The PDK used here is IHP SG13G2 with a modified .lib file: the timing, capacitance and power values were changed, while the .lef, .gds and wire RC files are unchanged. All results below are for the modified .lib, and differ from what the original PDK gives.

**config.mk**
```make
export PLATFORM = ihp-sg13g2
export DESIGN_NAME = fetch_stage
export DESIGN_NICKNAME = d
export VERILOG_FILES = /design/src/rtl/riscv_pkg.sv /design/src/rtl/dff_en_rst.sv /design/src/rtl/fetch_skid_buffer.sv /design/src/rtl/fetch_stage.sv
export SDC_FILE = /design/constraint.sdc
export NUM_CORES = 1
export LEC_CHECK = 0
export BUFFER_PORTS_ARGS = -buffer_cell sg13g2_buf_2
export CAP_MARGIN = 0
export CORE_UTILIZATION = 45
export DETAILED_ROUTE_END_ITERATION = 8
export LIB_FILES = /design/modified/sg13g2_stdcell_typ_1p20V_25C.lib
export PLACE_DENSITY_LB_ADDON = 0.15
export SLEW_MARGIN = 30
export SYNTH_ARGS = -nofsm -noshare
export SYNTH_HDL_FRONTEND = slang
export SYNTH_SLANG_ARGS = --single-unit
```
**constraint.sdc**
```tcl
create_clock -name clk -period 14.68 [get_ports clk]
set_input_delay 2.202 -clock clk [delete_from_list [all_inputs] [get_ports clk]]
set_output_delay 2.202 -clock clk [all_outputs]
set_load 0.05 [all_outputs]
```
**src/rtl/riscv_pkg.sv**
```systemverilog
// Shared RISC-V pipeline definitions: widths, bubble encoding, fetch FSM
// states and the instruction field positions used by decode control.
package riscv_pkg;

  localparam int XLEN = 32;
  localparam logic [31:0] NOP_INSTR = 32'h0000_0013;  // addi x0,x0,0

  // state | meaning
  // ISSUE | no request outstanding; request PCF when allowed
  // WAIT  | one request granted, waiting for its rvalid
  typedef enum logic {
    ISSUE = 1'b0,
    WAIT  = 1'b1
  } fetch_state_e;

  localparam int OP_LSB   = 0;
  localparam int OP_MSB   = 6;
  localparam int F3_LSB   = 12;
  localparam int F3_MSB   = 14;
  localparam int F7B5_BIT = 30;

endpackage

```
**src/rtl/dff_en_rst.sv**
```systemverilog
// Enable flop with asynchronous active-high reset to a parameterised value.
module dff_en_rst #(
  parameter int           W       = 1,
  parameter logic [W-1:0] RST_VAL = '0
) (
  input  logic         clk,
  input  logic         rst,
  input  logic         i_en,
  input  logic [W-1:0] i_d,
  output logic [W-1:0] o_q
);

  // Load on enable, otherwise hold.
  always_ff @(posedge clk or posedge rst) begin
    if (rst)       o_q <= RST_VAL;
    else if (i_en) o_q <= i_d;
  end

endmodule

```
**src/rtl/fetch_skid_buffer.sv**
```systemverilog
// One-entry {instr, pc} holding register that catches a response the
// IF/ID register could not take in the cycle it arrived.
module fetch_skid_buffer
  import riscv_pkg::*;
#(
  parameter int AW = 32
) (
  input  logic          clk,
  input  logic          reset,
  input  logic          i_push,
  input  logic          i_pop,
  input  logic          i_flush,
  input  logic [31:0]   i_instr,
  input  logic [AW-1:0] i_pc,
  output logic          o_full,
  output logic [31:0]   o_instr,
  output logic [AW-1:0] o_pc
);

  logic          r_full;
  logic [31:0]   r_instr;
  logic [AW-1:0] r_pc;

  // Flush wins over push; push and pop never coincide because no request is
  // outstanding while the entry is occupied.
  always_ff @(posedge clk or posedge reset) begin
    if (reset) begin
      r_full  <= 1'b0;
      r_instr <= '0;
      r_pc    <= '0;
    end else if (i_flush) begin
      r_full <= 1'b0;
    end else if (i_push) begin
      r_full  <= 1'b1;
      r_instr <= i_instr;
      r_pc    <= i_pc;
    end else if (i_pop) begin
      r_full <= 1'b0;
    end
  end

  assign o_full  = r_full;
  assign o_instr = r_instr;
  assign o_pc    = r_pc;

endmodule

```
**src/rtl/fetch_stage.sv**
```systemverilog
// RISC-V instruction fetch: owns PCF, runs a single-outstanding req/gnt/rvalid
// transaction to instruction memory, and fills the IF/ID register, with a
// one-entry skid buffer for responses that arrive while Decode is stalled.
module fetch_stage #(
  parameter int          XLEN      = riscv_pkg::XLEN,
  parameter logic [31:0] RESET_PC  = 32'h0000_0000,
  parameter logic [31:0] NOP_INSTR = riscv_pkg::NOP_INSTR
) (
  input  logic            clk,
  input  logic            reset,
  input  logic            StallF,
  input  logic            StallD,
  input  logic            FlushD,
  input  logic            PCSrcE,
  input  logic [XLEN-1:0] PCTargetE,
  output logic            imem_req,
  output logic [XLEN-1:0] imem_addr,
  input  logic            imem_gnt,
  input  logic            imem_rvalid,
  input  logic [31:0]     imem_rdata,
  output logic [31:0]     InstrD,
  output logic [XLEN-1:0] PCD,
  output logic [XLEN-1:0] PCPlus4D,
  output logic            ValidD,
  output logic [6:0]      opD,
  output logic [2:0]      funct3D,
  output logic            funct7b5D
);

  import riscv_pkg::*;

  fetch_state_e    r_state, w_state_nxt;
  logic [XLEN-1:0] r_pcf, w_pcf_nxt;
  logic [XLEN-1:0] r_pc_inflight, w_pc_inflight_nxt;
  logic            r_drop, w_drop_nxt;
  logic            w_req;

  logic            w_buf_full;
  logic [31:0]     w_buf_instr;
  logic [XLEN-1:0] w_buf_pc;

  // A response is live only in WAIT, when it is not the stale one left over
  // from a redirect, and when no redirect is killing it this cycle.
  logic w_resp_live, w_ifid_from_buf, w_ifid_from_resp, w_push;
  assign w_resp_live      = (r_state == WAIT) && imem_rvalid && !r_drop && !PCSrcE;
  assign w_ifid_from_buf  = !FlushD && !StallD && w_buf_full;
  assign w_ifid_from_resp = !FlushD && !StallD && !w_buf_full && w_resp_live;
  assign w_push           = w_resp_live && !w_ifid_from_resp;

  // State register: FSM state, PC, in-flight PC and stale-response flag.
  always_ff @(posedge clk or posedge reset) begin
    if (reset) begin
      r_state       <= ISSUE;
      r_pcf         <= RESET_PC;
      r_pc_inflight <= '0;
      r_drop        <= 1'b0;
    end else begin
      r_state       <= w_state_nxt;
      r_pcf         <= w_pcf_nxt;
      r_pc_inflight <= w_pc_inflight_nxt;
      r_drop        <= w_drop_nxt;
    end
  end

  // Next-state and request logic; a consumed response may reissue in the same
  // cycle so a 1-cycle memory sustains one instruction per cycle.
  always_comb begin
    w_state_nxt       = r_state;
    w_pcf_nxt         = r_pcf;
    w_pc_inflight_nxt = r_pc_inflight;
    w_drop_nxt        = r_drop;
    w_req             = 1'b0;
    case (r_state)
      ISSUE: w_req = !StallF && !w_buf_full && !PCSrcE;
      WAIT: begin
        if (imem_rvalid) begin
          w_drop_nxt  = 1'b0;
          w_state_nxt = ISSUE;
          w_req       = w_ifid_from_resp && !StallF && !PCSrcE;
        end else if (PCSrcE) begin
          w_drop_nxt = 1'b1;
        end
      end
      default: w_state_nxt = ISSUE;
    endcase
    if (w_req && !reset && imem_gnt) begin
      w_pc_inflight_nxt = r_pcf;
      w_pcf_nxt         = r_pcf + XLEN'(4);
      w_state_nxt       = WAIT;
    end
    if (PCSrcE) w_pcf_nxt = PCTargetE;
  end

  assign imem_req  = w_req && !reset;
  assign imem_addr = r_pcf;

  fetch_skid_buffer #(.AW(XLEN)) u_skid (
    .clk     (clk),
    .reset   (reset),
    .i_push  (w_push),
    .i_pop   (w_ifid_from_buf),
    .i_flush (PCSrcE),
    .i_instr (imem_rdata),
    .i_pc    (r_pc_inflight),
    .o_full  (w_buf_full),
    .o_instr (w_buf_instr),
    .o_pc    (w_buf_pc)
  );

  // IF/ID: instruction/valid load on flush or no stall (bubble by default);
  // PC fields change only when a real instruction is loaded.
  logic            w_ifid_instr_en, w_ifid_pc_en, w_ifid_valid_d;
  logic [31:0]     w_ifid_instr_d;
  logic [XLEN-1:0] w_ifid_pc_d;
  assign w_ifid_instr_en = FlushD || !StallD;
  assign w_ifid_pc_en    = w_ifid_from_buf || w_ifid_from_resp;
  assign w_ifid_valid_d  = w_ifid_from_buf || w_ifid_from_resp;
  assign w_ifid_instr_d  = w_ifid_from_buf  ? w_buf_instr :
                           w_ifid_from_resp ? imem_rdata  : NOP_INSTR;
  assign w_ifid_pc_d     = w_ifid_from_buf ? w_buf_pc : r_pc_inflight;

  dff_en_rst #(.W(32), .RST_VAL(NOP_INSTR)) u_ifid_instr (
    .clk(clk), .rst(reset), .i_en(w_ifid_instr_en), .i_d(w_ifid_instr_d), .o_q(InstrD));
  dff_en_rst #(.W(1), .RST_VAL(1'b0)) u_ifid_valid (
    .clk(clk), .rst(reset), .i_en(w_ifid_instr_en), .i_d(w_ifid_valid_d), .o_q(ValidD));
  dff_en_rst #(.W(XLEN), .RST_VAL('0)) u_ifid_pc (
    .clk(clk), .rst(reset), .i_en(w_ifid_pc_en), .i_d(w_ifid_pc_d), .o_q(PCD));
  dff_en_rst #(.W(XLEN), .RST_VAL('0)) u_ifid_pc4 (
    .clk(clk), .rst(reset), .i_en(w_ifid_pc_en), .i_d(w_ifid_pc_d + XLEN'(4)), .o_q(PCPlus4D));

  assign opD       = InstrD[OP_MSB:OP_LSB];
  assign funct3D   = InstrD[F3_MSB:F3_LSB];
  assign funct7b5D = InstrD[F7B5_BIT];

endmodule

```
**ihp-sg13g2_excerpts/config.mk**
```make
# Excerpt of ihp-sg13g2/config.mk
# A value set with ?= is a default, which the design's own settings replace.
export DONT_USE_CELLS += \
sg13g2_lgcp_1 \
sg13g2_sighold \
sg13g2_slgcp_1 \
sg13g2_dfrbp_2
export MIN_ROUTING_LAYER    ?= Metal2
export MAX_ROUTING_LAYER    ?= Metal5
```
**ihp-sg13g2_excerpts/tech.lef**
```lef
# Excerpt of ihp-sg13g2/lef/sg13g2_tech.lef
LAYER Metal2
  TYPE ROUTING ;
  DIRECTION VERTICAL ;
  PITCH 0.48 ;
  WIDTH 0.20 ;
END Metal2
LAYER Metal3
  TYPE ROUTING ;
  DIRECTION HORIZONTAL ;
  PITCH 0.42 ;
  WIDTH 0.20 ;
END Metal3
LAYER Metal4
  TYPE ROUTING ;
  DIRECTION VERTICAL ;
  PITCH 0.48 ;
  WIDTH 0.20 ;
END Metal4
LAYER Metal5
  TYPE ROUTING ;
  DIRECTION HORIZONTAL ;
  PITCH 0.42 ;
  WIDTH 0.20 ;
END Metal5
# Excerpt of ihp-sg13g2/lef/sg13g2_stdcell.lef
SITE CoreSite
  CLASS CORE ;
  SIZE 0.48 BY 3.78 ;
END CoreSite
```
**ihp-sg13g2_excerpts/setRC.tcl**
```tcl
# Excerpt of ihp-sg13g2/setRC.tcl
# Resistance in kohm and capacitance in pF, per um of wire. Final timing uses extracted values instead.
set_layer_rc -layer Metal2 -resistance 2.53519E-03 -capacitance 1.69121E-04
set_layer_rc -layer Metal3 -resistance 1.54329E-03 -capacitance 1.82832E-04
set_layer_rc -layer Metal4 -resistance 6.31424E-04 -capacitance 1.66454E-04
set_layer_rc -layer Metal5 -resistance 6.84051E-04 -capacitance 8.57431E-05
set_wire_rc -signal -resistance 2.07259E-03 -capacitance 1.73072E-04
set_wire_rc -clock -resistance 2.48603E-03 -capacitance 1.44812E-04
```
**ihp-sg13g2_excerpts/modified/cells.lib**
```liberty
/* modified .lib (not the original values) */
/* Excerpt of the modified library that the flow read. It holds, for a selection of cell families,
   the type with the most total area after synthesis of the first run. Some cells of the worst setup
   path after layout of the first run are included. Some of that path's arcs have their delay table,
   with only the index points near the path's slews and loads. Further tables are examples, with
   their first few index points only. Everything else is left out. */
/* /design/modified/sg13g2_stdcell_typ_1p20V_25C.lib (modified) */
library (sg13g2_stdcell_typ_1p20V_25C) {
  delay_model : table_lookup;
  capacitive_load_unit (1,pf);
  leakage_power_unit : "1pW";
  time_unit : "1ns";
  voltage_unit : "1V";
  nom_voltage : 1.2;
  power_lut_template (POWER_7x7ds1) {
    variable_1 : input_transition_time;
    variable_2 : total_output_net_capacitance;
  }
  lu_table_template (TIMING_DELAY_7x7ds1) {
    variable_1 : input_net_transition;
    variable_2 : total_output_net_capacitance;
  }
  power_lut_template (passive_POWER_7x1ds1) {
    variable_1 : input_transition_time;
  }
  cell (sg13g2_a21oi_2) {
    area : 14.5152;
    pin (Y) {
      direction : "output";
      function : "!((A1*A2)+B1)";
      timing () {
        related_pin : "A1";
        timing_sense : negative_unate;
        timing_type : combinational;
        cell_rise (TIMING_DELAY_7x7ds1) {
          index_1 ("0.0966, 0.174");
          index_2 ("0.001, 0.0468");
          values ( \
            "0.09489, 0.297359", \
            "0.113138, 0.33561" \
          );
        }
      }
    }
    pin (A1) {
      direction : "input";
      capacitance : 0.00680126;
    }
    pin (A2) {
      direction : "input";
      capacitance : 0.00711393;
    }
    pin (B1) {
      direction : "input";
      capacitance : 0.00659893;
    }
  }
  cell (sg13g2_a22oi_1) {
    area : 10.8486;
    cell_leakage_power : 87.485;
    pin (Y) {
      direction : "output";
      function : "!((A1*A2)+(B1*B2))";
    }
    pin (A1) {
      direction : "input";
      capacitance : 0.00363122;
    }
    pin (A2) {
      direction : "input";
      capacitance : 0.00362196;
    }
    pin (B1) {
      direction : "input";
      capacitance : 0.00355431;
    }
    pin (B2) {
      direction : "input";
      capacitance : 0.00352801;
    }
  }
  cell (sg13g2_and2_1) {
    area : 9.072;
    cell_leakage_power : 88.0704;
    pin (X) {
      direction : "output";
      function : "(A*B)";
      timing () {
        related_pin : "A";
        timing_sense : positive_unate;
        timing_type : combinational;
        cell_rise (TIMING_DELAY_7x7ds1) {
          index_1 ("0.0186, 0.0966");
          index_2 ("0.001, 0.0234, 0.039");
          values ( \
            "0.0835348, 0.170203, 0.225269", \
            "0.124094, 0.211989, 0.266959" \
          );
        }
      }
    }
    pin (A) {
      direction : "input";
      capacitance : 0.00282224;
    }
    pin (B) {
      direction : "input";
      capacitance : 0.00281509;
    }
  }
  cell (sg13g2_buf_1) {
    area : 7.2576;
    cell_leakage_power : 102.595;
    pin (X) {
      direction : "output";
      function : "A";
    }
    pin (A) {
      direction : "input";
      capacitance : 0.00217285;
    }
  }
  cell (sg13g2_buf_2) {
    area : 9.072;
    pin (X) {
      direction : "output";
      function : "A";
      timing () {
        related_pin : "A";
        timing_sense : positive_unate;
        timing_type : combinational;
        cell_rise (TIMING_DELAY_7x7ds1) {
          index_1 ("0.0966, 0.174");
          index_2 ("0.0468, 0.078");
          values ( \
            "0.16637, 0.210524", \
            "0.192333, 0.236555" \
          );
        }
        cell_fall (TIMING_DELAY_7x7ds1) {
          index_1 ("0.0186, 0.0966, 0.174");
          index_2 ("0.001, 0.0468, 0.078");
          values ( \
            "0.0616582, 0.123794, 0.159283", \
            "0.098302, 0.16175, 0.197326", \
            "0.122394, 0.187766, 0.223496" \
          );
        }
      }
    }
    pin (A) {
      direction : "input";
      capacitance : 0.00251449;
    }
  }
  cell (sg13g2_dfrbpq_1) {
    area : 48.9888;
    cell_leakage_power : 331.835;
    pin (Q) {
      direction : "output";
      function : "IQ";
      timing () {
        related_pin : "CLK";
        timing_sense : non_unate;
        timing_type : rising_edge;
        cell_rise (TIMING_DELAY_7x7ds1) {
          index_1 ("0.0186, 0.0966, 0.174");
          index_2 ("0.001, 0.0234, 0.039");
          values ( \
            "0.173506, 0.245927, 0.294008", \
            "0.21521, 0.288269, 0.336479", \
            "0.243703, 0.316628, 0.364825" \
          );
        }
      }
    }
    pin (CLK) {
      direction : "input";
      capacitance : 0.00301895;
      internal_power () {
        rise_power (passive_POWER_7x1ds1) {
          index_1 ("0.0186, 0.0966");
          values ( \
            "0.00950025, 0.00916803" \
          );
        }
      }
    }
    pin (D) {
      direction : "input";
      capacitance : 0.00154739;
    }
    pin (RESET_B) {
      direction : "input";
      capacitance : 0.00554446;
    }
    ff (IQ,IQN) {
      clear : "RESET_B'";
      clocked_on : "CLK";
      next_state : "D";
    }
  }
  cell (sg13g2_inv_1) {
    area : 5.4432;
    cell_leakage_power : 44.7323;
    pin (Y) {
      direction : "output";
      function : "!(A)";
      timing () {
        related_pin : "A";
        timing_sense : negative_unate;
        timing_type : combinational;
        cell_rise (TIMING_DELAY_7x7ds1) {
          index_1 ("0.0186, 0.0966");
          index_2 ("0.001, 0.0234");
          values ( \
            "0.0263228, 0.108668", \
            "0.0509868, 0.163045" \
          );
        }
      }
    }
    pin (A) {
      direction : "input";
      capacitance : 0.00352696;
    }
  }
  cell (sg13g2_mux2_1) {
    area : 18.144;
    cell_leakage_power : 142.877;
    pin (X) {
      direction : "output";
      function : "(!S*A0)+(S*A1)";
      timing () {
        related_pin : "A0";
        timing_sense : positive_unate;
        timing_type : combinational;
        cell_rise (TIMING_DELAY_7x7ds1) {
          index_1 ("0.0186, 0.0966, 0.174");
          index_2 ("0.001, 0.0234");
          values ( \
            "0.0863164, 0.163473", \
            "0.125117, 0.202637", \
            "0.151521, 0.230016" \
          );
        }
      }
      internal_power () {
        related_pin : "S";
        rise_power (POWER_7x7ds1) {
          index_1 ("0.0186, 0.0966");
          index_2 ("0.001, 0.0234");
          values ( \
            "0.0103475, 0.0107814", \
            "0.0102434, 0.0106553" \
          );
        }
      }
    }
    pin (A0) {
      direction : "input";
      capacitance : 0.00333666;
    }
    pin (A1) {
      direction : "input";
      capacitance : 0.00346153;
    }
    pin (S) {
      direction : "input";
      capacitance : 0.00606037;
    }
  }
  cell (sg13g2_nand2_1) {
    area : 7.2576;
    cell_leakage_power : 89.3702;
    pin (Y) {
      direction : "output";
      function : "!(A*B)";
      timing () {
        related_pin : "A";
        timing_sense : negative_unate;
        timing_type : combinational;
        cell_rise (TIMING_DELAY_7x7ds1) {
          index_1 ("0.0186, 0.0966");
          index_2 ("0.001, 0.0234");
          values ( \
            "0.0236267, 0.0903347", \
            "0.0454538, 0.134694" \
          );
        }
      }
    }
    pin (A) {
      direction : "input";
      capacitance : 0.00308795;
    }
    pin (B) {
      direction : "input";
      capacitance : 0.00318659;
    }
  }
  cell (sg13g2_nor2_1) {
    area : 7.2576;
    cell_leakage_power : 81.265;
    pin (Y) {
      direction : "output";
      function : "!(A+B)";
      timing () {
        related_pin : "A";
        timing_sense : negative_unate;
        timing_type : combinational;
        cell_rise (TIMING_DELAY_7x7ds1) {
          index_1 ("0.0186, 0.0966, 0.174");
          index_2 ("0.001, 0.0234");
          values ( \
            "0.0511764, 0.210959", \
            "0.0800449, 0.248929", \
            "0.095731, 0.282059" \
          );
        }
      }
    }
    pin (A) {
      direction : "input";
      capacitance : 0.00322312;
    }
    pin (B) {
      direction : "input";
      capacitance : 0.0030942;
    }
  }
  cell (sg13g2_o21ai_1) {
    area : 9.072;
    cell_leakage_power : 158.3;
    pin (Y) {
      direction : "output";
      function : "!((A1+A2)*B1)";
      timing () {
        related_pin : "A1";
        timing_sense : negative_unate;
        timing_type : combinational;
        cell_rise (TIMING_DELAY_7x7ds1) {
          index_1 ("0.0186, 0.0966");
          index_2 ("0.001, 0.0234, 0.039");
          values ( \
            "0.0842203, 0.28177, 0.41704", \
            "0.120139, 0.3226, 0.458227" \
          );
        }
      }
      internal_power () {
        related_pin : "B1";
        rise_power (POWER_7x7ds1) {
          index_1 ("0.0186, 0.0966, 0.174");
          index_2 ("0.001, 0.0234");
          values ( \
            "0.00205411, 0.00267701", \
            "0.00186809, 0.00239073", \
            "0.00204793, 0.00221528" \
          );
        }
      }
    }
    pin (A1) {
      direction : "input";
      capacitance : 0.00428187;
    }
    pin (A2) {
      direction : "input";
      capacitance : 0.00424256;
    }
    pin (B1) {
      direction : "input";
      capacitance : 0.00407623;
    }
  }
  cell (sg13g2_or2_1) {
    area : 9.072;
    cell_leakage_power : 101.108;
    pin (X) {
      direction : "output";
      function : "(A+B)";
      timing () {
        related_pin : "A";
        timing_sense : positive_unate;
        timing_type : combinational;
        cell_fall (TIMING_DELAY_7x7ds1) {
          index_1 ("0.0186, 0.0966, 0.174");
          index_2 ("0.039, 0.0648");
          values ( \
            "0.230151, 0.298911", \
            "0.266105, 0.334991", \
            "0.292841, 0.361887" \
          );
        }
      }
    }
    pin (A) {
      direction : "input";
      capacitance : 0.00212313;
    }
    pin (B) {
      direction : "input";
      capacitance : 0.00197552;
    }
  }
  cell (sg13g2_or4_1) {
    area : 14.5152;
    pin (X) {
      direction : "output";
      function : "(A+B+C+D)";
      timing () {
        related_pin : "D";
        timing_sense : positive_unate;
        timing_type : combinational;
        cell_fall (TIMING_DELAY_7x7ds1) {
          index_1 ("0.0966, 0.174, 0.3294, 0.6408");
          index_2 ("0.0234, 0.039, 0.0648");
          values ( \
            "0.301846, 0.35125, 0.425329", \
            "0.330847, 0.380614, 0.454848", \
            "0.378199, 0.428307, 0.503259", \
            "0.449547, 0.500025, 0.574327" \
          );
        }
      }
    }
    pin (A) {
      direction : "input";
      capacitance : 0.00222555;
    }
    pin (B) {
      direction : "input";
      capacitance : 0.00214755;
    }
    pin (C) {
      direction : "input";
      capacitance : 0.00211938;
    }
    pin (D) {
      direction : "input";
      capacitance : 0.00204877;
    }
  }
  cell (sg13g2_xor2_1) {
    area : 14.5152;
    cell_leakage_power : 110.89;
    pin (X) {
      direction : "output";
      function : "(A^B)";
      timing () {
        related_pin : "A";
        timing_sense : non_unate;
        timing_type : combinational;
        cell_rise (TIMING_DELAY_7x7ds1) {
          index_1 ("0.0186, 0.0966");
          index_2 ("0.001, 0.0234, 0.039");
          values ( \
            "0.0645988, 0.209734, 0.309136", \
            "0.0960736, 0.246144, 0.34587" \
          );
        }
      }
    }
    pin (A) {
      direction : "input";
      capacitance : 0.00540055;
    }
    pin (B) {
      direction : "input";
      capacitance : 0.00482747;
    }
  }
}
```
(results with the modified .lib)
Cells and area after synthesis of the first run, for the excerpt's cell types

Cells by type:

| library cell     | number | total area (µm²) |
|---|---|---|
| dfrbpq_1         | 226    | 11071.5 |
| mux2_1           | 142    | 2576.4 |
| o21ai_1          | 114    | 1034.2 |
| nand2_1          | 96     | 696.7 |
| a22oi_1          | 43     | 466.5 |
| buf_1            | 52     | 377.4 |
| xor2_1           | 23     | 333.8 |
| inv_1            | 58     | 315.7 |
| buf_2            | 33     | 299.4 |
| nor2_1           | 28     | 203.2 |
| and2_1           | 21     | 190.5 |
| or2_1            | 5      | 45.4 |
| or4_1            | 3      | 43.5 |
| a21oi_2          | 2      | 29.0 |
| other types (21) | 177    | 2099.3 |
| total            | 1023   | 19782.6 |

Slew, load and delay along the final worst setup path of the first run

Loads are pin plus wire capacitance. Wire resistance can move a delay away from a plain table lookup.

Path kind: input -> output
Arrival at the input port: 2.2020 ns

Arc by arc:

| library cell | pins  | edges      | wire delay to the input (ns) | input transition (ns) | load (pF) | cell delay (ns) |
|---|---|---|---|---|---|---|
| buf_2        | A->X  | fall->fall | 0.0000                       | 0.0001                | 0.0128    | 0.0689 |
| or2_1        | A->X  | fall->fall | 0.0002                       | 0.0316                | 0.0499    | 0.2636 |
| or4_1        | D->X  | fall->fall | 0.0029                       | 0.1945                | 0.0314    | 0.3625 |
| a21oi_2      | A1->Y | fall->rise | 0.0005                       | 0.1528                | 0.0212    | 0.2036 |
| buf_2        | A->X  | rise->rise | 0.0004                       | 0.1596                | 0.0533    | 0.1963 |

Arrival time: 3.3017 ns
Data required time: 12.4780 ns
Slack: 9.1763 ns

(results with the modified .lib)
==> results of run 1 <==
-- how the worst max path moves through the flow --
stage	start	to
2_1_floorplan	reset	imem_addr[0]$_DFFE_PP0P_
3_3_place_gp	FlushD	imem_req
3_5_place_dp	FlushD	imem_req
4_1_cts	FlushD	imem_req
5_1_grt	FlushD	imem_req
6_report	FlushD	imem_req
-- kinds of logic (layout without fill, tap and decap cells) --
family                 after synthesis  after routing  share of synthesized area, %
AO/OA/AOI/OAI                      205            205                          10.1
flip-flops                         226            226                          56.0
XOR/XNOR                            41             41                          3.01
buffers and inverters              161            421                          6.62
AND/OR/NAND/NOR                    246            246                          11.0
multiplexers                       144            144                          13.2
-- area by class of cell --
cell class	count	area, µm²
Clock buffer	42	1710
Fill cell	2416	20300
Inverter	59	323
Multi-Input combinational cell	636	7400
Sequential cell	226	11100
Timing Repair Buffer	320	2710
-- cell usage after synthesis (all sizes together) --
library cell / number / area [µm²]
nor3: 7 / 63.5
buf: 102 / 987
or2: 5 / 45.4
nand4: 20 / 218
or3: 2 / 25.4
nand2: 97 / 708
a221oi: 4 / 58.1
and4: 12 / 176
nor2: 28 / 203
inv: 59 / 323
mux2: 144 / 2620
o21ai: 114 / 1030
a21oi: 34 / 319
nor2b: 4 / 36.3
xnor2: 18 / 261
and2: 21 / 191
xor2: 23 / 334
nand3: 31 / 281
dfrbpq: 226 / 11100
nand2b: 7 / 63.5
nand3b: 1 / 12.7
or4: 3 / 43.5
and3: 5 / 63.5
nor4: 3 / 54.4
a21o: 10 / 127
a22oi: 43 / 466
-- state kept, by name, summed over array words and instances (netlist names) --
name,cells
u_skid.o_pc,32
r_drop,1
u_skid.o_instr,32
r_pc_inflight,32
u_ifid_valid.o_q,1
r_state,1
u_skid.o_full,1
imem_addr,32
u_ifid_pc.o_q,32
u_ifid_instr.o_q,32
u_ifid_pc4.o_q,30
-- power groups by stage --
| stage | Combinational [µW] | Clock [µW] | Sequential (µW) |
|---|---|---|---|
| final | 291 | 464 | 958 |
| after floorplan | 151 | 0 | 1030 |
| after CTS | 295 | 470 | 960 |
| after global placement | 290 | 0 | 964 |
| after global routing | 314 | 493 | 973 |
| after detailed placement | 293 | 0 | 966 |
-- per-layer routing --
layer	vias up	track usage (%)
Metal5	-	0
Metal4	4	0
Metal2	3693	18.9
Metal1	4223	-
Metal3	70	16.1
-- worst min-delay path: cells and delay by family (launching register included) --
family	cells	cell delay, ns
AO/OA/AOI/OAI	1	0.05
flip-flops	1	0.19
AND/OR/NAND/NOR	1	0.04
-- stage by stage --
step	cell area [µm²]	std cells
2_1_floorplan	19800	1023
3_3_place_gp	21500	1241
3_5_place_dp	21500	1241
4_1_cts	23200	1283
5_1_grt	23200	1283
6_report	23200	1283
==> flow_summary.toml, run 1 <==
[timing]
tightest_slew_ns = 0.465
fanout_violations = 0
skew_ns = 0.00693
post-route-min-period_ns = 5.50
finalCritPeriodShare_pct = 37.5
fmax_mhz = 182
whs_ns = 0.324
rsz0062_at_grt = "no"
setup_viol_count_final = 0
finalSetupTns_ns = 0
slew_viol_final = 0
max-slew-margin-rel_pct = 81.4
setup_ws_ns = 9.18
final_hold_viol_count = 0

[flow_run]
drv_cap = 0

[global_routing]
grt_pass1_wl_um = 60800
grt_max_degree = 9
grt_usage_pct = 8.71
grt_pass1_vias = 8652
grt.overflow.total = 0
antenna_found_initial = 0

[worst_setup_path]
cpMaxStageDelayCell = "or4_1"
cp.required_ns = 12.48
start_kind = "primary input"
path_max_fanout = 6
ff2ff_path_depth = 9
cpLargestDelayFamily = "simple AND/OR/NAND/NOR gates"
critPathCaptureType = "primary output"
slowest_delay_ns = 0.36
crit_path_cell_trace = "buf_2, or2_1, or4_1, a21oi_2, buf_2"
rrSetupSlack_ns = 12.03
cp.arrival_ns = 3.30
r2r-start = "u_skid.o_full$_DFFE_PP0P_"
crit_type = "primary input to primary output"
crit_buf_inv = 2
cpMostUsedCell = "buf_2"
cp.depth = 5
r2r_end = "u_skid.o_instr[9]$_DFFE_PP0P_"

[place]
place_ws_ns = 9.16
dp_hpwl_um = 31500
place.port_buffers = 212
gp_congestion = 0.530

[power]
finalPower_uw = 1710
peakVddDrop_v = 0.00103
power_frac_clock_pct = 27.1
p_leak_uw = 1.26
intPower_uw = 1270
sequentialPowerShare_pct = 55.9
switching_share_pct = 25.8
p_per_area_nw_per_um2 = 73.8
power.switching_uw = 442
p_comb_share_pct = 17.0

[min_path]
hold_end = "u_ifid_pc4.o_q[11]$_DFFE_PP0P_"
holdCritPathClass = "register to register"
hold_depth = 2
hold_start = "u_ifid_pc4.o_q[11]$_DFFE_PP0P_"

[routing]
wire_per_inst_um = 31.3
dr_wl_metal3_um = 20600
avgViaCountPerCell = 6.23
highest_layer = "Metal5"
ant_nets = 0
vias = 7990
wl_metal4_um = 261
post-route-drc-count = 0
first_iter_violations = 337
drt_wl_total_um = 40100
dr.pass1.iters = 4
metal2_length_um = 19200

[clocking]
clockBufferDepth = 3
htreeDepth = 3
clkSinkCount = 226
cts_tree = "done"
clock_latency_ns = 0.29
cts_setup_buffers = 0
cts_root_buf = "buf_8"
clkTransAtPathRegs_ns = 0.02
cts_resized = 0
cts_made_buffers = 38
hold_buffers = 0

[run_status]
outcome = "completed"

[logic_synthesis]
synth_seq_area_share_pct = 56.0
ys_ff_latch = 226
yosysWarnings = 1
synth_area_per_cell_um2 = 19.3
ys_types = 35
syn_nets = 1095
synthCells = 1023
syn_area_um2 = 19800

[floorplan]
start_util_pct = 45.5
tapCellCount = 0
die_area_um2 = 59900
core.rowCount = 55
die_w_um = 245
die_height_um = 245
pin_count = 213
fp.coreArea_um2 = 43500

[cells_and_area]
final_cell_mix = "dfrbpq_1 (226), buf_2 (212), mux2_1 (142)"
fin_util_pct = 53.4
nNetsFinal = 1353
layout-drive-gt1-share_pct = 20.5
synthToLayoutAreaGrowth_pct = 17.3
num_antenna_cells = 0
layout_commonest_cell = "dfrbpq_1"
Note: power is estimated with default switching activity, not from simulation.
==> run 2: changes to the inputs <==
- clock period: 14.68 -> 5.4 ns (I/O delays scaled with it)
(results with the modified .lib)
==> flow_summary.toml, run 2 (synthesis gave the netlist of run 1 again) <==
[min_path]
hold_start = "u_ifid_pc4.o_q[11]$_DFFE_PP0P_"
hold_depth = 2
holdCritPathClass = "register to register"
hold_end = "u_ifid_pc4.o_q[11]$_DFFE_PP0P_"

[cells_and_area]
num_antenna_cells = 0
final_cell_mix = "dfrbpq_1 (226), buf_2 (212), mux2_1 (142)"
layout-drive-gt1-share_pct = 20.6
synthToLayoutAreaGrowth_pct = 17.4
layout_commonest_cell = "dfrbpq_1"
fin_area_um2 = 23200
nNetsFinal = 1354

[clocking]
htreeDepth = 3
hold_buffers = 0
cts_tree = "done"
cts_setup_buffers = 0
clkSinkCount = 226
cts_resized = 0
clock_latency_ns = 0.30
cts_made_buffers = 38
clkTransAtPathRegs_ns = 0.03
cts_root_buf = "buf_8"
clockBufferDepth = 3

[power]
sequentialPowerShare_pct = 55.8
power_frac_clock_pct = 27.2
p_leak_uw = 1.26
power.switching_uw = 1220
p_per_area_nw_per_um2 = 201
peakVddDrop_v = 0.00341
switching_share_pct = 26.0
intPower_uw = 3450
p_comb_share_pct = 17.0

[timing]
fanout_violations = 0
rsz0062_at_grt = "no"
skew_ns = 0.0108
finalSetupTns_ns = 0
post-route-min-period_ns = 2.78
slew_viol_final = 0
final_hold_viol_count = 0
max-slew-margin-rel_pct = 84.5
fmax_mhz = 359
finalCritPeriodShare_pct = 51.5
tightest_slew_ns = 0.388
setup_viol_count_final = 0

[routing]
drt_wl_total_um = 40300
dr.pass1.iters = 4
wire_per_inst_um = 31.4
post-route-drc-count = 0
vias = 8093
first_iter_violations = 312
ant_nets = 0
avgViaCountPerCell = 6.30

[worst_setup_path]
cp.required_ns = 5.56
r2r_end = "u_ifid_pc4.o_q[25]$_DFFE_PP0P_"
cpMostUsedCell = "buf_1"
r2r-start = "u_skid.o_full$_DFFE_PP0P_"
crit_type = "primary input to register"
path_max_fanout = 7
ff2ff_path_depth = 9
rrSetupSlack_ns = 2.99
start_kind = "primary input"
crit_path_cell_trace = "buf_2, or2_1, or4_1, a21oi_2, and2_1, buf_1, buf_1, buf_1, o21ai_1, a21oi_1, nand2b_1"
slowest_delay_ns = 0.38
critPathCaptureType = "register"
cpLargestDelayFamily = "simple AND/OR/NAND/NOR gates"
cp.arrival_ns = 2.94
crit_buf_inv = 4
cpMaxStageDelayCell = "or4_1"

[floorplan]
tapCellCount = 0
fp.coreArea_um2 = 43500
die_height_um = 245
pin_count = 213
start_util_pct = 45.5
die_w_um = 245
die_area_um2 = 59900
core.rowCount = 55

[flow_run]
drv_cap = 0

[global_routing]
grt_max_degree = 9
grt_pass1_wl_um = 61400
grt.overflow.total = 0
antenna_found_initial = 0
grt_pass1_vias = 8736
grt_usage_pct = 8.81

[place]
dp_hpwl_um = 31800
place_area_um2 = 21500
gp_congestion = 0.542
place.port_buffers = 212

[run_status]
outcome = "completed"
run 2: cell count changes in the layout (fill, tap and decap cells not counted):
cell	before	now
inv_2	1	2
inv_1	58	57
buf_1	108	109
run 2: tightest hold or removal path, cell delays in order, from the launching register on:
cell and delay, ns:
dfrbpq_1 0.19, nand2_1 0.04, o21ai_1 0.05
run 2: power groups by stage:
stage / sequential, µW / combinational [µW] / clock (µW)
after floorplan: 2780 / 410 / 0
after global placement: 2620 / 797 / 0
after detailed placement: 2630 / 799 / 0
after CTS: 2610 / 804 / 1290
after global routing: 2650 / 856 / 1350
final: 2610 / 793 / 1270
run 2: through the flow:
stage	utilization [%]	hold WS [ns]	instances	power [µW]	setup WS, ns
2_1_floorplan	-	0.320	1023	3190	1.62
3_3_place_gp	49.4	0.315	1242	3420	2.42
3_5_place_dp	49.4	0.321	1242	3430	2.35
4_1_cts	53.4	0.330	1284	4710	2.65
5_1_grt	53.4	0.344	1284	4850	2.47
6_report	53.4	0.327	1284	4670	2.62
run 2: worst max path at each step:
stage | from | end | depth (start not counted)
finish | FlushD | imem_addr[30]$_DFFE_PP0P_ | 11
global route | FlushD | imem_addr[30]$_DFFE_PP0P_ | 11
CTS | FlushD | imem_req | 5
detailed placement | FlushD | u_ifid_pc4.o_q[28]$_DFFE_PP0P_ | 10
global placement | FlushD | imem_addr[30]$_DFFE_PP0P_ | 11
floorplan | reset | imem_addr[0]$_DFFE_PP0P_ | 1
run 2: cell type report:
class | instances | area (µm²)
Fill cell | 2410 | 20300
Timing Repair Buffer | 321 | 2710
Multi-Input combinational cell | 636 | 7400
Sequential cell | 226 | 11100
Inverter | 59 | 325
Clock buffer | 42 | 1710
run 2: per-layer routing:
metal	GRT usage (%)	routed length, µm	up-vias
Metal3	16.2	20800	103
Metal5	0	5	-
Metal1	-	-	4221
Metal4	0	553	2
Metal2	19.3	19000	3767
==> run 3: changes to the inputs <==
- clock period: 5.4 -> 2.8 ns (I/O delays scaled with it)
(results with the modified .lib)
==> flow_summary.toml, run 3 (synthesis gave the netlist of run 1 again) <==
[clocking]
clock_latency_ns = 0.29
clkTransAtPathRegs_ns = 0.02
cts_made_buffers = 38
cts_tree = "done"
clockBufferDepth = 3
cts_setup_buffers = 0
htreeDepth = 3
cts_resized = 0
cts_root_buf = "buf_8"
clkSinkCount = 226
hold_buffers = 0

[routing]
vias = 8018
metal2_length_um = 18700
wire_per_inst_um = 30.6
first_iter_violations = 325
wl_metal4_um = 390
dr_wl_metal3_um = 20700
avgViaCountPerCell = 6.17
dr.pass1.iters = 4
drt_wl_total_um = 39800
post-route-drc-count = 0
ant_nets = 0

[timing]
final_hold_viol_count = 0
whs_ns = 0.311
slew_viol_final = 0
fmax_mhz = 462
tightest_slew_ns = 0.477
post-route-min-period_ns = 2.16
setup_viol_count_final = 0
rsz0062_at_grt = "no"
finalCritPeriodShare_pct = 77.3
finalSetupTns_ns = 0
max-slew-margin-rel_pct = 81.0
fanout_violations = 0
skew_ns = 0.00601

[min_path]
hold_depth = 2
hold_end = "u_ifid_instr.o_q[1]$_DFFE_PP1P_"
hold_start = "imem_rdata[1]"
holdCritPathClass = "primary input to register"

[worst_setup_path]
slowest_delay_ns = 0.36
cp.required_ns = 2.96
cpMaxStageDelayCell = "nand4_1"
rrSetupSlack_ns = 0.64
critPathCaptureType = "register"
r2r-start = "imem_addr[3]$_DFFE_PP0P_"
start_kind = "register"
path_max_fanout = 6
r2r_end = "imem_addr[31]$_DFFE_PP0P_"
crit_path_cell_trace = "and4_1, and4_1, and4_2, nand4_1, nor4_2, mux2_1, nand2_1"
cpMostUsedCell = "and4_1"
ff2ff_path_depth = 7
crit_type = "register to register"
cp.arrival_ns = 2.32

[cells_and_area]
layout_commonest_cell = "dfrbpq_1"
final_cell_mix = "dfrbpq_1 (226), buf_2 (223), mux2_1 (142)"
fin_util_pct = 53.7
num_antenna_cells = 0
nNetsFinal = 1369
synthToLayoutAreaGrowth_pct = 18.0
final_cells = 1299
layout-drive-gt1-share_pct = 21.2

[floorplan]
die_height_um = 245
fp.coreArea_um2 = 43500
die_w_um = 245
tapCellCount = 0
pin_count = 213
core.rowCount = 55
die_area_um2 = 59900
start_util_pct = 45.5

[global_routing]
antenna_found_initial = 0
grt.overflow.total = 0
grt_usage_pct = 8.57
grt_max_degree = 9
grt_pass1_vias = 8641
grt_pass1_wl_um = 59700

[flow_run]
drv_cap = 0

[power]
p_per_area_nw_per_um2 = 385
peakVddDrop_v = 0.00421
p_leak_uw = 1.25

[place]
dp_hpwl_um = 31800
place.port_buffers = 212
place_inst = 1257
gp_congestion = 0.548

[run_status]
outcome = "completed"
==> run 3: changes by cell type in the layout (fill, tap and decap cells not counted) <==
cell,previous run,this run
buf_2,212,223
buf_1,109,113
inv_2,2,1
inv_4,0,1
==> run 3: critical path: cells and delay by family (launching register included) <==
| kind | cells | cell delay [ns] |
|---|---|---|
| multiplexers | 1 | 0.23 |
| AND/OR/NAND/NOR | 6 | 1.53 |
| flip-flops | 1 | 0.27 |
==> run 3: metrics by stage <==
stage / total power [µW] / setup WS (ns) / area, µm²
global placement: 6600 / 0.484 / 21600
detailed placement: 6620 / 0.431 / 21600
finish: 8990 / 0.635 / 23400
global route: 9330 / 0.459 / 23400
floorplan: 6130 / 0.642 / 19800
CTS: 9050 / 0.647 / 23400
==> run 3: final cells by class <==
class / count / area (µm²)
inverter: 59 / 328
timing repair buffer: 336 / 2840
sequential: 226 / 11100
clock buffer: 42 / 1710
fill: 2409 / 20200
multi-input combinational: 636 / 7400
==> run 3: worst max-delay path by stage <==
stage                                 start                        endpoint  slack [ns]
2_1_floorplan                        FlushD       imem_addr[12]$_DFFE_PP0P_        0.64
4_1_cts            imem_addr[3]$_DFFE_PP0P_       imem_addr[31]$_DFFE_PP0P_        0.65
3_5_place_dp                         FlushD  u_ifid_pc4.o_q[27]$_DFFE_PP0P_        0.43
3_3_place_gp                         FlushD  u_ifid_pc4.o_q[27]$_DFFE_PP0P_        0.48
6_report           imem_addr[3]$_DFFE_PP0P_       imem_addr[31]$_DFFE_PP0P_        0.64
5_1_grt        r_pc_inflight[3]$_DFFE_PP0P_  u_ifid_pc4.o_q[27]$_DFFE_PP0P_        0.46
==> run 3: routing by layer <==
metal   share of wire (%)  track usage (%)  vias up
Metal4               0.98                0        0
Metal1                  -                -     4255
Metal5                  0                0        -
Metal3                 52             16.1       77
Metal2                 47             18.3     3686
==> run 3: report_power, final <==
group | internal, µW | switching (µW)
clock network | 1460 | 970
logic | 600 | 938
registers | 4600 | 419
total | 6660 | 2330
